### config.mk
export PLATFORM = asap7
export DESIGN_NAME = pattern_sequencer
export DESIGN_NICKNAME = d
export VERILOG_FILES = /design/src/rtl/pattern_sequencer.sv
export SDC_FILE = /design/constraint.sdc
export NUM_CORES = 1
export LEC_CHECK = 0
export BUFFER_PORTS_ARGS = -buffer_cell BUFx2_ASAP7_75t_R
export CORE_MARGIN = 0.5
export CORE_UTILIZATION = 61
export CORNER = TC
export DETAILED_ROUTE_END_ITERATION = 12
export PLACE_DENSITY = 0.86
export REMOVE_ABC_BUFFERS = 1
export SYNTH_ARGS = -nofsm -noshare
export SYNTH_HDL_FRONTEND = slang
export SYNTH_SLANG_ARGS = --single-unit
export TNS_END_PERCENT = 30
### constraint.sdc
# times in ps, capacitances in fF
create_clock -name clock -period 450 [get_ports clock]
set_input_delay 22.5 -clock clock [delete_from_list [all_inputs] [get_ports clock]]
set_output_delay 22.5 -clock clock [all_outputs]
set_load 1 [all_outputs]
### src/rtl/pattern_sequencer.sv
//------------------------------------------------------------------------------
// Module      : pattern_sequencer
// Description : Applies a latched 16-bit pattern, LSB first, to an external
//               Moore FSM and counts the cycles on which its output is high.
//               Optional macro PATSEQ_FSM_RESET_EN adds a one-cycle FSM reset
//               phase before each run.
// Revision    : 1.0 - initial release
//------------------------------------------------------------------------------
`default_nettype none
`timescale 1ns/1ps

module pattern_sequencer (
    input  logic        clock,
    input  logic        reset,
    input  logic        start,
    input  logic [15:0] pattern,
    input  logic [3:0]  length,
    input  logic        fsm_out,
    output logic        fsm_in,
    output logic        fsm_reset,
    output logic        busy,
    output logic        done,
    output logic [4:0]  hit_count
);

    typedef enum logic [2:0] {
        S_IDLE      = 3'd0,
        S_RESET_FSM = 3'd1,
        S_RUN       = 3'd2,
        S_DRAIN     = 3'd3,
        S_DONE      = 3'd4
    } state_t;

    state_t      r_state;
    state_t      w_state_next;

    logic [15:0] r_shift;
    logic [4:0]  r_len;
    logic [4:0]  r_cnt;
    logic [4:0]  r_hits;

    logic        w_start_ok;
    logic        w_last;
    logic        w_sample;
    logic [4:0]  w_len_eff;

    assign w_start_ok = (r_state == S_IDLE) && start;
    assign w_last     = (r_cnt == (r_len - 5'd1));
    assign w_len_eff  = (length == 4'd0) ? 5'd16 : {1'b0, length};

    // The first RUN edge only applies bit 0; its effect is seen one edge later,
    // so sampling skips that edge and picks up the last bit at DRAIN.
    assign w_sample   = ((r_state == S_RUN) && (r_cnt != 5'd0)) || (r_state == S_DRAIN);

    assign hit_count  = r_hits;

    always_ff @(posedge clock or posedge reset) begin
        if (reset) begin
            r_state <= S_IDLE;
        end else begin
            r_state <= w_state_next;
        end
    end

    always_comb begin
        w_state_next = r_state;
        fsm_in       = 1'b0;
        fsm_reset    = 1'b0;
        busy         = 1'b0;
        done         = 1'b0;
        case (r_state)
            S_IDLE: begin
                if (start) begin
`ifdef PATSEQ_FSM_RESET_EN
                    w_state_next = S_RESET_FSM;
`else
                    w_state_next = S_RUN;
`endif
                end
            end
            S_RESET_FSM: begin
                busy         = 1'b1;
`ifdef PATSEQ_FSM_RESET_EN
                fsm_reset    = 1'b1;
`endif
                w_state_next = S_RUN;
            end
            S_RUN: begin
                busy   = 1'b1;
                fsm_in = r_shift[0];
                if (w_last) begin
                    w_state_next = S_DRAIN;
                end
            end
            S_DRAIN: begin
                busy         = 1'b1;
                w_state_next = S_DONE;
            end
            S_DONE: begin
                done         = 1'b1;
                w_state_next = S_IDLE;
            end
            default: begin
                w_state_next = S_IDLE;
            end
        endcase
    end

    always_ff @(posedge clock or posedge reset) begin
        if (reset) begin
            r_shift <= 16'd0;
            r_len   <= 5'd0;
            r_cnt   <= 5'd0;
            r_hits  <= 5'd0;
        end else begin
            if (w_start_ok) begin
                r_shift <= pattern;
                r_len   <= w_len_eff;
                r_cnt   <= 5'd0;
                r_hits  <= 5'd0;
            end else begin
                if (r_state == S_RUN) begin
                    r_shift <= r_shift >> 1;
                    r_cnt   <= r_cnt + 5'd1;
                end
                if (w_sample && fsm_out) begin
                    r_hits <= r_hits + 5'd1;
                end
            end
        end
    end

endmodule

`default_nettype wire

Word-level counts from Yosys, hierarchy flattened. Cells that the tools add are included. W data, S select, Z words.

$add $sub $neg: 3. Eq/ne operators: 7. Multiplexer cells: 13. Reduce and logical (&&, ||, !) cells: 11.

Operators by type and width (number): $mux W16 (2); $mux W5 (5); $pmux W3 S4 (1); $add A5 B1 Y5 const B (2); $eq A3 B2 Y1 const B (2); $mux W3 (2); $eq A5 B5 Y1 (1); $reduce_bool A5 Y1 (1); $sub A5 B1 Y5 const B (1); $logic_not A4 Y1 (1); $ne A2 B2 Y1 const B (2); $reduce_bool A2 Y1 (2); $eq A3 B1 Y1 const B (1); $eq A3 B3 Y1 const B (1); $logic_and A1 B1 Y1 (3); $logic_not A3 Y1 (1); $mux W1 (3); $reduce_or A3 Y1 (1); $reduce_and A2 Y1 (1); $logic_or A1 B1 Y1 (1).

Register bits: 34. Bits of input ports: 24. Output and inout bits: 9. Word-level logic and storage cells: 39.

Longest topological paths before layout. Gate-level depths: netlist of the first run.

Depth in word-level cells: 6. Depth in mapped cells: 6. Depth with buffers taken out: 4.

Least setup slack after synthesis of the first run. No wires, ideal clock.

Kind: register to register. Start: reg r_cnt[2]. End: reg r_cnt[4]. Arrival: 214.8 ps. Setup slack: 216.7 ps. Stages on the path, launching flop included: 6. Buffers on the path: 1. Clock period less this slack: 233.3 ps. Path through: DFFASRHQNx1 > BUFx6f > OR3x1 > OR5x1 > XOR2x2 > AND2x4.

Word-level cells in the longest chain between the ends: 3.

Ends and longest elaborated chain: start: declaration (RTL line 39) `logic [4:0] r_cnt;`; start signal: assignment (RTL line 124) `r_cnt <= r_cnt + 5'd1;`; $add A5 B1 Y5 (RTL line 124); $mux W5 (RTL line 122) `if (r_state == S_RUN) begin`; $mux W5 (RTL line 116) `if (w_start_ok) begin`.

Every way passes these cells. The select of a mux whose other input is x is not followed. A chain may end at the register's enable or synchronous reset.

Worst setup path in the final report of the first run.
Start: reg r_state[1]. End: out fsm_in.

Word-level cells in the longest chain between the ends: 2.

Ends and longest elaborated chain: start: declaration (RTL line 34) `state_t r_state;`; start signal: assignment (RTL line 61) `r_state <= w_state_next;`; $eq A3 B2 Y1 (RTL line 71) `case (r_state)`; $mux W1 (RTL line 71); end: declaration (RTL line 19) `output logic fsm_in,`.

Every way passes these cells.

==> results of run 1 <==
worst reg2reg max path, delay by kind of cell (launching register included):
| family | cells | stage delay (ps) |
|---|---|---|
| flops | 1 | 93 |
| compound gates | 2 | 68 |
| buf+inv | 1 | 27 |
| simple gates | 1 | 84 |
cells by family (layout without fill, tap and decap cells):
family,Yosys count,in the layout,synth area share
compound gates,40,40,0.187
flops,34,34,0.467
xor+xnor,7,7,0.0407
other cells,2,35,0.00317
buf+inv,38,91,0.0904
simple gates,57,57,0.211
placed cells by master (no fill, tap or decap), types with 3 or more instances in the layout:
cell	instances
AND2x2	5
AND3x1	9
AO21x1	4
AO221x1	5
AO221x2	10
BUFx2	59
DFFASRHQNx1	34
INVx1	26
NAND2x1	6
NOR2x1	18
OA211x2	4
OA21x2	10
OAI21x1	3
OR5x1	4
TIEHIx1	34
XOR2x2	5
registers in the layout, summed over array words and instances (netlist names):
name / count
r_len: 5
r_shift: 16
r_state: 3
r_cnt: 5
hit_count: 5
area by class of cell:
class / count / share of cell area
clock buffers: 5 / 0.0108
clock inverters: 3 / 0.00733
inverters: 28 / 0.0371
multi-input cells: 104 / 0.358
flip-flops and latches: 34 / 0.381
well taps: 48 / 0.0414
tie cells: 35 / 0.0453
repair buffers: 55 / 0.119
per-stage QoR:
| step | power (mW) | utilization | worst slack (ps) |
|---|---|---|---|
| global route | 0.448 | 0.786 | 96.6 |
| global placement | 0.380 | 0.733 | 175 |
| finish | 0.433 | 0.786 | 111 |
| detailed placement | 0.383 | 0.733 | 175 |
| CTS | 0.432 | 0.784 | 110 |
| floorplan | 0.350 | - | 195 |
where the power goes:
part           switching [mW]  internal [mW]  total [mW]  leakage [nW]
logic                  0.0911          0.117       0.208          14.9
clock network          0.0337         0.0144      0.0481         0.622
registers              0.0433          0.133       0.176          5.64
layer usage:
| metal | global-route usage | vias to the layer above | part of all wire |
|---|---|---|---|
| M1 | - | 746 | - |
| M2 | 0.216 | 1057 | 0.34 |
| M3 | 0.216 | 136 | 0.51 |
| M4 | 0.0371 | 20 | 0.099 |
| M5 | 0.0382 | 0 | 0.043 |
| M6 | 0 | 0 | 0 |
| M7 | 0 | - | 0 |
what timing repair did:
| action | CTS | global route |
|---|---|---|
| hold buffers | 22 | 1 |
| hold endpoints to repair | 42 | 1 |
| setup buffers | 0 | 0 |
worst paths after layout:
path / end / slack, ps / cells past startpoint
worst min register to register: r_len[4]$_DFFE_PP0P_ / 57 / 1
worst min-delay path: r_len[3]$_DFFE_PP0P_ / 4 / 3
worst max register to register: r_state[0]$_DFFE_PP0P_ / 162 / 4
max in group asynchronous: hit_count[4]$_DFFE_PP0P_ / 402 / 4
min in group asynchronous: r_cnt[1]$_DFFE_PP0P_ / 18 / 4
worst max-delay path: fsm_in / 111 / 4
==> qor.json, run 1 <==
{
  "chipHeight_um": 7.72,
  "run_status": "complete, no violations",
  "finalWeightedCongestion": 0.498,
  "clock-sinks": 34,
  "setup_viol_count_final": 0,
  "wl_m4_um": 46,
  "cts.repair.resized": 0,
  "timing.critical_path.slowest_stage_cell": "DFFASRHQNx1",
  "detailroute.wirelength.m3_um": 238,
  "max_cap_violations": 0,
  "power.leakage_nw": 21.2,
  "grt_start_max_net_pins": 35,
  "place.detailed.hpwl_um": 305,
  "cts_tree": "done",
  "cell_count_after_placement": 281,
  "syn2layout_area_growth_pct": 22.6,
  "post_synth_instance_area_sq_um": 27.6,
  "io_pins": 33,
  "worst_slew_pin_slew_ps": 141,
  "timing.setup.critical_path_class": "reg2out",
  "crit_fanout": 21,
  "min-delay-start": "length[3]",
  "cpPeakStageDelay_ps": 93,
  "commonest_register_cell_after_synthesis": "DFFASRHQNx1",
  "core_area_sq_um": 43.0,
  "ys_top_cells_by_area": "DFFASRHQNx1, AO221x2, NOR2x1",
  "cp_data_arrival_time_ps": 317,
  "clock_transition_at_the_registers_of_the_reported_paths_ps": 36,
  "power_density_nw_per_um2": 12800,
  "wire_length_of_the_first_global_routing_pass_um": 762,
  "dpl-instance-area_sq_um": 31.5,
  "drive_above_1_share": 0.409,
  "irDropWorstVdd_mv": 3.04,
  "dieArea_sq_um": 59.7,
  "worst_skew_pair.late_latency_ps": 54,
  "post_synth.cell_area_avg_sq_um": 0.155,
  "first_pass_iters": 4,
  "cts_buffer_depth": 2,
  "cp_top_family": "simple AND/OR/NAND/NOR gates",
  "timing.critical_path.from_type": "flop",
  "synth_cells": 178,
  "cts_made_buffers": 5,
  "grt_pass1_vias": 1791,
  "multi_input_area_sq_um": 12.1,
  "final.setup.tns_ps": 0,
  "netlist.top_cell.by_area": "DFFASRHQNx1",
  "crit_path_start": "r_state[1]$_DFFE_PP0P_",
  "regToRegStartpoint": "r_state[1]$_DFFE_PP0P_",
  "grt_util_all_layers": 0.104,
  "fp-row-count": 24,
  "cts-root-buf": "BUFx2",
  "hold_slack_ps": 4.45,
  "port-buffer-count": 31,
  "path_cells": "INVx2 > AND3x1 > AND2x2 > BUFx2",
  "final_cell_count_no_fill": 312,
  "nNetsFinal": 287,
  "area_fraction_of_the_dominant_cell_type_after_synthesis": 0.467,
  "worstPathRequired_ps": 428,
  "setup_repair_after_global_routing_missed_its_margin": "no",
  "relSlewSlack": 0.560,
  "layout_min_cycle_time_ps": 339,
  "postLayoutCellArea_sq_um": 33.8,
  "wl_per_instance_um": 1.48,
  "fin_crit_sh": 0.754,
  "synthDistinctLibCells": 36,
  "endpoint_class_of_the_critical_path": "primary output",
  "global_route.overflow_total": 0,
  "drc": 0,
  "synth.ff_latch_count": 34,
  "yosysWarningCount": 1,
  "wl_m2_um": 158,
  "worst-path-buf-inv": 2,
  "ys_seq_area_frac": 0.467,
  "fillers": 207,
  "drtAntennaViolNets": 0,
  "cts_max_level": 2,
  "detailed_route_wl_um": 463,
  "yosysMostFrequentCell": "DFFASRHQNx1",
  "vias_per_cell": 6.28,
  "fin_worst_skew_ps": 5.32,
  "n_antenna_cell": 0,
  "area.sequential_sq_um": 12.9,
  "drtIter0Drc": 49,
  "floorplan.die.width_um": 7.72,
  "slew_violations": 0,
  "yosys-top-cells-count": "DFFASRHQNx1, INVx1, NOR2x1, AO221x2, OA21x2",
  "hold_violations": 0,
  "max_freq_mhz": 2950,
  "synth_async_sr_flop_share": 1.00,
  "hold_path_class": "in2reg",
  "detailroute.via_count": 1959,
  "start_util": 0.641
}
No activity file was read; power rests on OpenSTA's default activity.
==> run 2: changes to the inputs <==
--- a/config.mk
+++ b/config.mk
@@ -7,10 +7,10 @@
 export LEC_CHECK = 0
 export BUFFER_PORTS_ARGS = -buffer_cell BUFx2_ASAP7_75t_R
 export CORE_MARGIN = 0.5
-export CORE_UTILIZATION = 61
+export CORE_UTILIZATION = 51
 export CORNER = TC
 export DETAILED_ROUTE_END_ITERATION = 12
-export PLACE_DENSITY = 0.86
+export PLACE_DENSITY = 0.77
 export REMOVE_ABC_BUFFERS = 1
 export SYNTH_ARGS = -nofsm -noshare
 export SYNTH_HDL_FRONTEND = slang
==> constraint.sdc (replaced) <==
# times in ps, capacitances in fF
create_clock -name clock -period 280 [get_ports clock]
set_input_delay 14 -clock clock [delete_from_list [all_inputs] [get_ports clock]]
set_output_delay 14 -clock clock [all_outputs]
set_load 1 [all_outputs]
==> qor.json, run 2 (synthesized netlist as in run 1, its figures left out) <==
{
  "finalWeightedCongestion": 0.533,
  "final.setup.tns_ps": 0,
  "hold_path_class": "in2reg",
  "area.sequential_sq_um": 12.9,
  "multi_input_area_sq_um": 12.2,
  "end_of_the_worst_register_to_register_path": "r_len[4]$_DFFE_PP0P_",
  "wl_m2_um": 170,
  "grt_pass1_vias": 1898,
  "cts_buffer_depth": 2,
  "cpPeakStageDelay_ps": 75,
  "grt_start_max_net_pins": 35,
  "hold_violations": 0,
  "rr_worst_depth": 6,
  "crit_fanout": 17,
  "relSlewSlack": 0.680,
  "worstHoldEndpoint": "r_shift[7]$_DFFE_PP0P_",
  "post-place-ws_ps": 35.9,
  "layout_min_cycle_time_ps": 264,
  "drtAntennaViolNets": 0,
  "n_antenna_cell": 0,
  "largest_reg_flops": 16,
  "timing.critical_path.from_type": "flop",
  "clock-sinks": 34,
  "cts_made_buffers": 5,
  "fin_worst_skew_ps": 4.92,
  "port-buffer-count": 31,
  "max_freq_mhz": 3790,
  "worst_slew_pin_slew_ps": 102,
  "cts-root-buf": "BUFx2",
  "timing.setup.critical_path_class": "reg2reg",
  "wl_m4_um": 50,
  "max_cap_violations": 0,
  "io_pins": 33,
  "detailroute.wirelength.m3_um": 256,
  "detailed_route_wl_um": 489,
  "worst_skew_pair.late_latency_ps": 52,
  "power.leakage_nw": 24.4,
  "run_status": "complete, no violations",
  "syn2layout_area_growth_pct": 31.2,
  "wl_per_instance_um": 1.43,
  "grt_util_all_layers": 0.0936,
  "nNetsFinal": 310,
  "timing.critical_path.slowest_stage_cell": "DFFASRHQNx1",
  "drtIter0Drc": 52,
  "detailroute.via_count": 2018,
  "irDropWorstVdd_mv": 4.70,
  "clock_transition_at_the_registers_of_the_reported_paths_ps": 32,
  "postLayoutCellArea_sq_um": 36.2,
  "floorplan.die.width_um": 8.35,
  "dieArea_sq_um": 69.8,
  "layout.cells.most_common": "BUFx2",
  "power_density_nw_per_um2": 20600,
  "wire_length_of_the_first_global_routing_pass_um": 808,
  "final_cell_mix": "BUFx2, DFFASRHQNx1, TIEHIx1",
  "fin_crit_sh": 0.942,
  "fillers": 294,
  "path_cells": "BUFx3 > AND3x4 > NAND2x2 > OR5x1 > BUFx2 > OAI21x1",
  "min_delay_path_depth": 3,
  "setup_repair_after_global_routing_missed_its_margin": "no",
  "place.detailed.hpwl_um": 320,
  "drive_above_1_share": 0.460,
  "vias_per_cell": 5.92,
  "setup_viol_count_final": 0,
  "global_route.overflow_total": 0,
  "drc": 0,
  "fp-row-count": 27,
  "slack_of_the_worst_reg_to_reg_path_ps": 16,
  "min-delay-start": "pattern[7]",
  "start_util": 0.519,
  "regToRegStartpoint": "r_state[2]$_DFFE_PP0P_",
  "worstPathRequired_ps": 313,
  "first_pass_iters": 4,
  "dpl-instance-area_sq_um": 32.3,
  "slew_violations": 0,
  "crit_path_start": "r_state[2]$_DFFE_PP0P_",
  "cp_data_arrival_time_ps": 296,
  "cts_max_level": 2,
  "endpoint_class_of_the_critical_path": "flop",
  "registers.top_by_ff_count": "r_shift",
  "cts_tree": "done",
  "core_area_sq_um": 53.1,
  "chipHeight_um": 8.35,
  "setup_ws_ps": 16.2
}
run 2: metal layers:
layer  GRT usage  share of wire
M2         0.205           0.35
M3         0.195           0.52
M4        0.0267           0.10
M5        0.0292          0.025
M6             0              0
M7             0              0
run 2: metrics by stage:
stage	utilization	total power, mW	hold slack, ps	instances
after detailed placement	0.608	0.634	41.4	293
after global routing	0.681	0.773	0.0657	341
after global placement	0.608	0.629	41.2	293
final	0.681	0.745	3.38	341
after CTS	0.662	0.735	0.0833	329
after floorplan	-	0.563	24.7	201
run 2: worst max path at each step:
stage	endpoint	slack, ps	cells after the start
6_report	r_len[4]$_DFFE_PP0P_	16	6
5_1_grt	fsm_in	9	5
4_1_cts	fsm_in	0.4	4
3_5_place_dp	r_len[4]$_DFFE_PP0P_	36	4
3_3_place_gp	r_len[4]$_DFFE_PP0P_	40	4
2_1_floorplan	r_state[0]$_DFFE_PP0P_	25	4
run 2: final cells by class:
| type | count | area share |
|---|---|---|
| clock buffers | 8 | 0.0226 |
| inverters | 28 | 0.0346 |
| multi-input cells | 104 | 0.338 |
| flip-flops and latches | 34 | 0.356 |
| well taps | 54 | 0.0435 |
| tie cells | 35 | 0.0423 |
| repair buffers | 78 | 0.163 |
run 2: repair_timing:
action                                  in CTS  in global routing
hold buffers                                27                  9
endpoints found under the setup margin       1                  1
endpoints found under the hold margin       56                  8
setup buffers                                1                  3
pin swaps                                    0                  0
gates resized for setup                      1                  1
run 2: power breakdown:
group	internal (mW)	switching, mW	leakage, nW
clock	0.0484	0.0462	0.955
sequential	0.214	0.0549	5.64
combinational	0.213	0.168	17.8
run 2: critical path: cells and delay by family, from the launching register on:
kind | cells | cell delay (ps)
flip-flops | 1 | 75
AO/OA/AOI/OAI | 1 | 7
AND/OR/NAND/NOR | 3 | 108
buffers and inverters | 2 | 50
==> run 3: changes to the inputs <==
--- a/config.mk
+++ b/config.mk
@@ -11,6 +11,7 @@
 export CORNER = TC
 export DETAILED_ROUTE_END_ITERATION = 12
 export PLACE_DENSITY = 0.77
+export RECOVER_POWER = 25
 export REMOVE_ABC_BUFFERS = 1
 export SYNTH_ARGS = -nofsm -noshare
 export SYNTH_HDL_FRONTEND = slang
==> qor.json, run 3 (synthesized netlist as in run 1, its figures left out) <==
{
  "run_status": "complete, no violations",
  "layout.cells.most_common": "BUFx2",
  "port-buffer-count": 31,
  "global_route.overflow_total": 0,
  "hold_path_class": "in2reg",
  "final_cell_mix": "BUFx2, DFFASRHQNx1, TIEHIx1",
  "power.leakage_nw": 24.4,
  "max_cap_violations": 0,
  "cp_data_arrival_time_ps": 296,
  "timing.critical_path.from_type": "flop",
  "cts_max_level": 2,
  "worst_skew_pair.late_latency_ps": 52,
  "drtAntennaViolNets": 0,
  "finalWeightedCongestion": 0.533,
  "start_util": 0.519,
  "place.detailed.hpwl_um": 320,
  "clock_transition_at_the_registers_of_the_reported_paths_ps": 32,
  "wl_per_instance_um": 1.43,
  "n_antenna_cell": 0,
  "floorplan.die.width_um": 8.35,
  "drive_above_1_share": 0.460,
  "io_pins": 33,
  "path_cells": "BUFx3 > AND3x4 > NAND2x2 > OR5x1 > BUFx2 > OAI21x1",
  "cts-root-buf": "BUFx2",
  "crit_fanout": 17,
  "timing.setup.critical_path_class": "reg2reg",
  "clock-sinks": 34,
  "grt_util_all_layers": 0.0936,
  "detailed_route_wl_um": 489,
  "vias_per_cell": 5.91,
  "core_area_sq_um": 53.1,
  "fin_crit_sh": 0.942,
  "endpoint_class_of_the_critical_path": "flop",
  "cpPeakStageDelay_ps": 75,
  "registers.top_by_ff_count": "r_shift",
  "detailroute.via_count": 2016,
  "layout_min_cycle_time_ps": 264,
  "worst_slew_pin_slew_ps": 145,
  "fp-row-count": 27,
  "grt_start_max_net_pins": 35,
  "hold_violations": 0,
  "setup_ws_ps": 16.2,
  "nNetsFinal": 310,
  "relSlewSlack": 0.546,
  "fin_worst_skew_ps": 4.92,
  "irDropWorstVdd_mv": 4.70,
  "cts_buffer_depth": 2,
  "drtIter0Drc": 52,
  "power_density_nw_per_um2": 20600,
  "worstPathRequired_ps": 313,
  "slew_violations": 0,
  "post-place-ws_ps": 35.9,
  "timing.critical_path.slowest_stage_cell": "DFFASRHQNx1",
  "setup_repair_after_global_routing_missed_its_margin": "no",
  "final.setup.tns_ps": 0,
  "setup_viol_count_final": 0,
  "first_pass_iters": 4,
  "grt_pass1_vias": 1898,
  "largest_reg_flops": 16,
  "cts_made_buffers": 5,
  "chipHeight_um": 8.35,
  "max_freq_mhz": 3790,
  "drc": 0,
  "syn2layout_area_growth_pct": 31.2,
  "wire_length_of_the_first_global_routing_pass_um": 808,
  "dieArea_sq_um": 69.8,
  "cts_tree": "done"
}
==> run 3: cell types whose count changed in the layout (fill, tap and decap cells not counted) <==
cell,before,now
BUFx2,73,74
BUFx3,10,9
==> run 3: final timing paths <==
| kind | startpoint | to | slack (ps) | cells past startpoint |
|---|---|---|---|---|
| max | r_state[2]$_DFFE_PP0P_ | r_len[4]$_DFFE_PP0P_ | 16 | 6 |
| max reg2reg | r_state[2]$_DFFE_PP0P_ | r_len[4]$_DFFE_PP0P_ | 16 | 6 |
| min | pattern[7] | r_shift[7]$_DFFE_PP0P_ | 3 | 3 |
| max in group asynchronous | reset | hit_count[1]$_DFFE_PP0P_ | 220 | 4 |
| min in group asynchronous | reset | r_shift[13]$_DFFE_PP0P_ | 25 | 4 |
| min reg2reg | r_len[4]$_DFFE_PP0P_ | r_len[4]$_DFFE_PP0P_ | 58 | 1 |
==> run 3: metal layers <==
layer  share of wire  wire (um)  global-route usage  vias to the layer above
M1                 -          -                   -                      792
M2              0.35        170               0.205                     1078
M3              0.52        256               0.195                      125
M4              0.10         50              0.0267                       21
M5             0.025         12              0.0292                        0
M6                 0          0                   0                        0
M7                 0          0                   0                        -
==> run 3: critical path: cells and delay by family, from the launching register on <==
kind                   cells  cell delay, ps
AO/OA/AOI/OAI              1               7
buffers and inverters      2              50
flip-flops                 1              75
AND/OR/NAND/NOR            3             108
==> run 3: final cells by class <==
cell class | count | area [sq um]
clock buffer | 8 | 0.816
fill | 294 | 17.0
inverter | 28 | 1.25
multi-input combinational | 104 | 12.2
sequential | 34 | 12.9
tap | 54 | 1.57
tie | 35 | 1.53
timing repair buffer | 78 | 5.89
==> run 3: per-stage QoR <==
step                      total power [mW]  utilization  hold WS [ps]  area [sq um]  std cells
after floorplan                      0.563            -          24.7          27.8        201
after global placement               0.629        0.608          41.2          32.3        293
after detailed placement             0.634        0.608          41.4          32.3        293
after CTS                            0.735        0.662        0.0833          35.2        329
after global routing                 0.773        0.681        0.0657          36.2        341
final                                0.745        0.681          3.38          36.2        341
==> run 3: report_power, final <==
part | switching (mW) | internal, mW
logic | 0.168 | 0.213
registers | 0.0549 | 0.214
clock network | 0.0462 | 0.0484
==> run 3: timing repair <==
action	CTS	global route
endpoints found under the hold margin	56	8
endpoints found under the setup margin	1	1
resized for setup	1	1
hold buffers	27	9
setup buffers	1	3
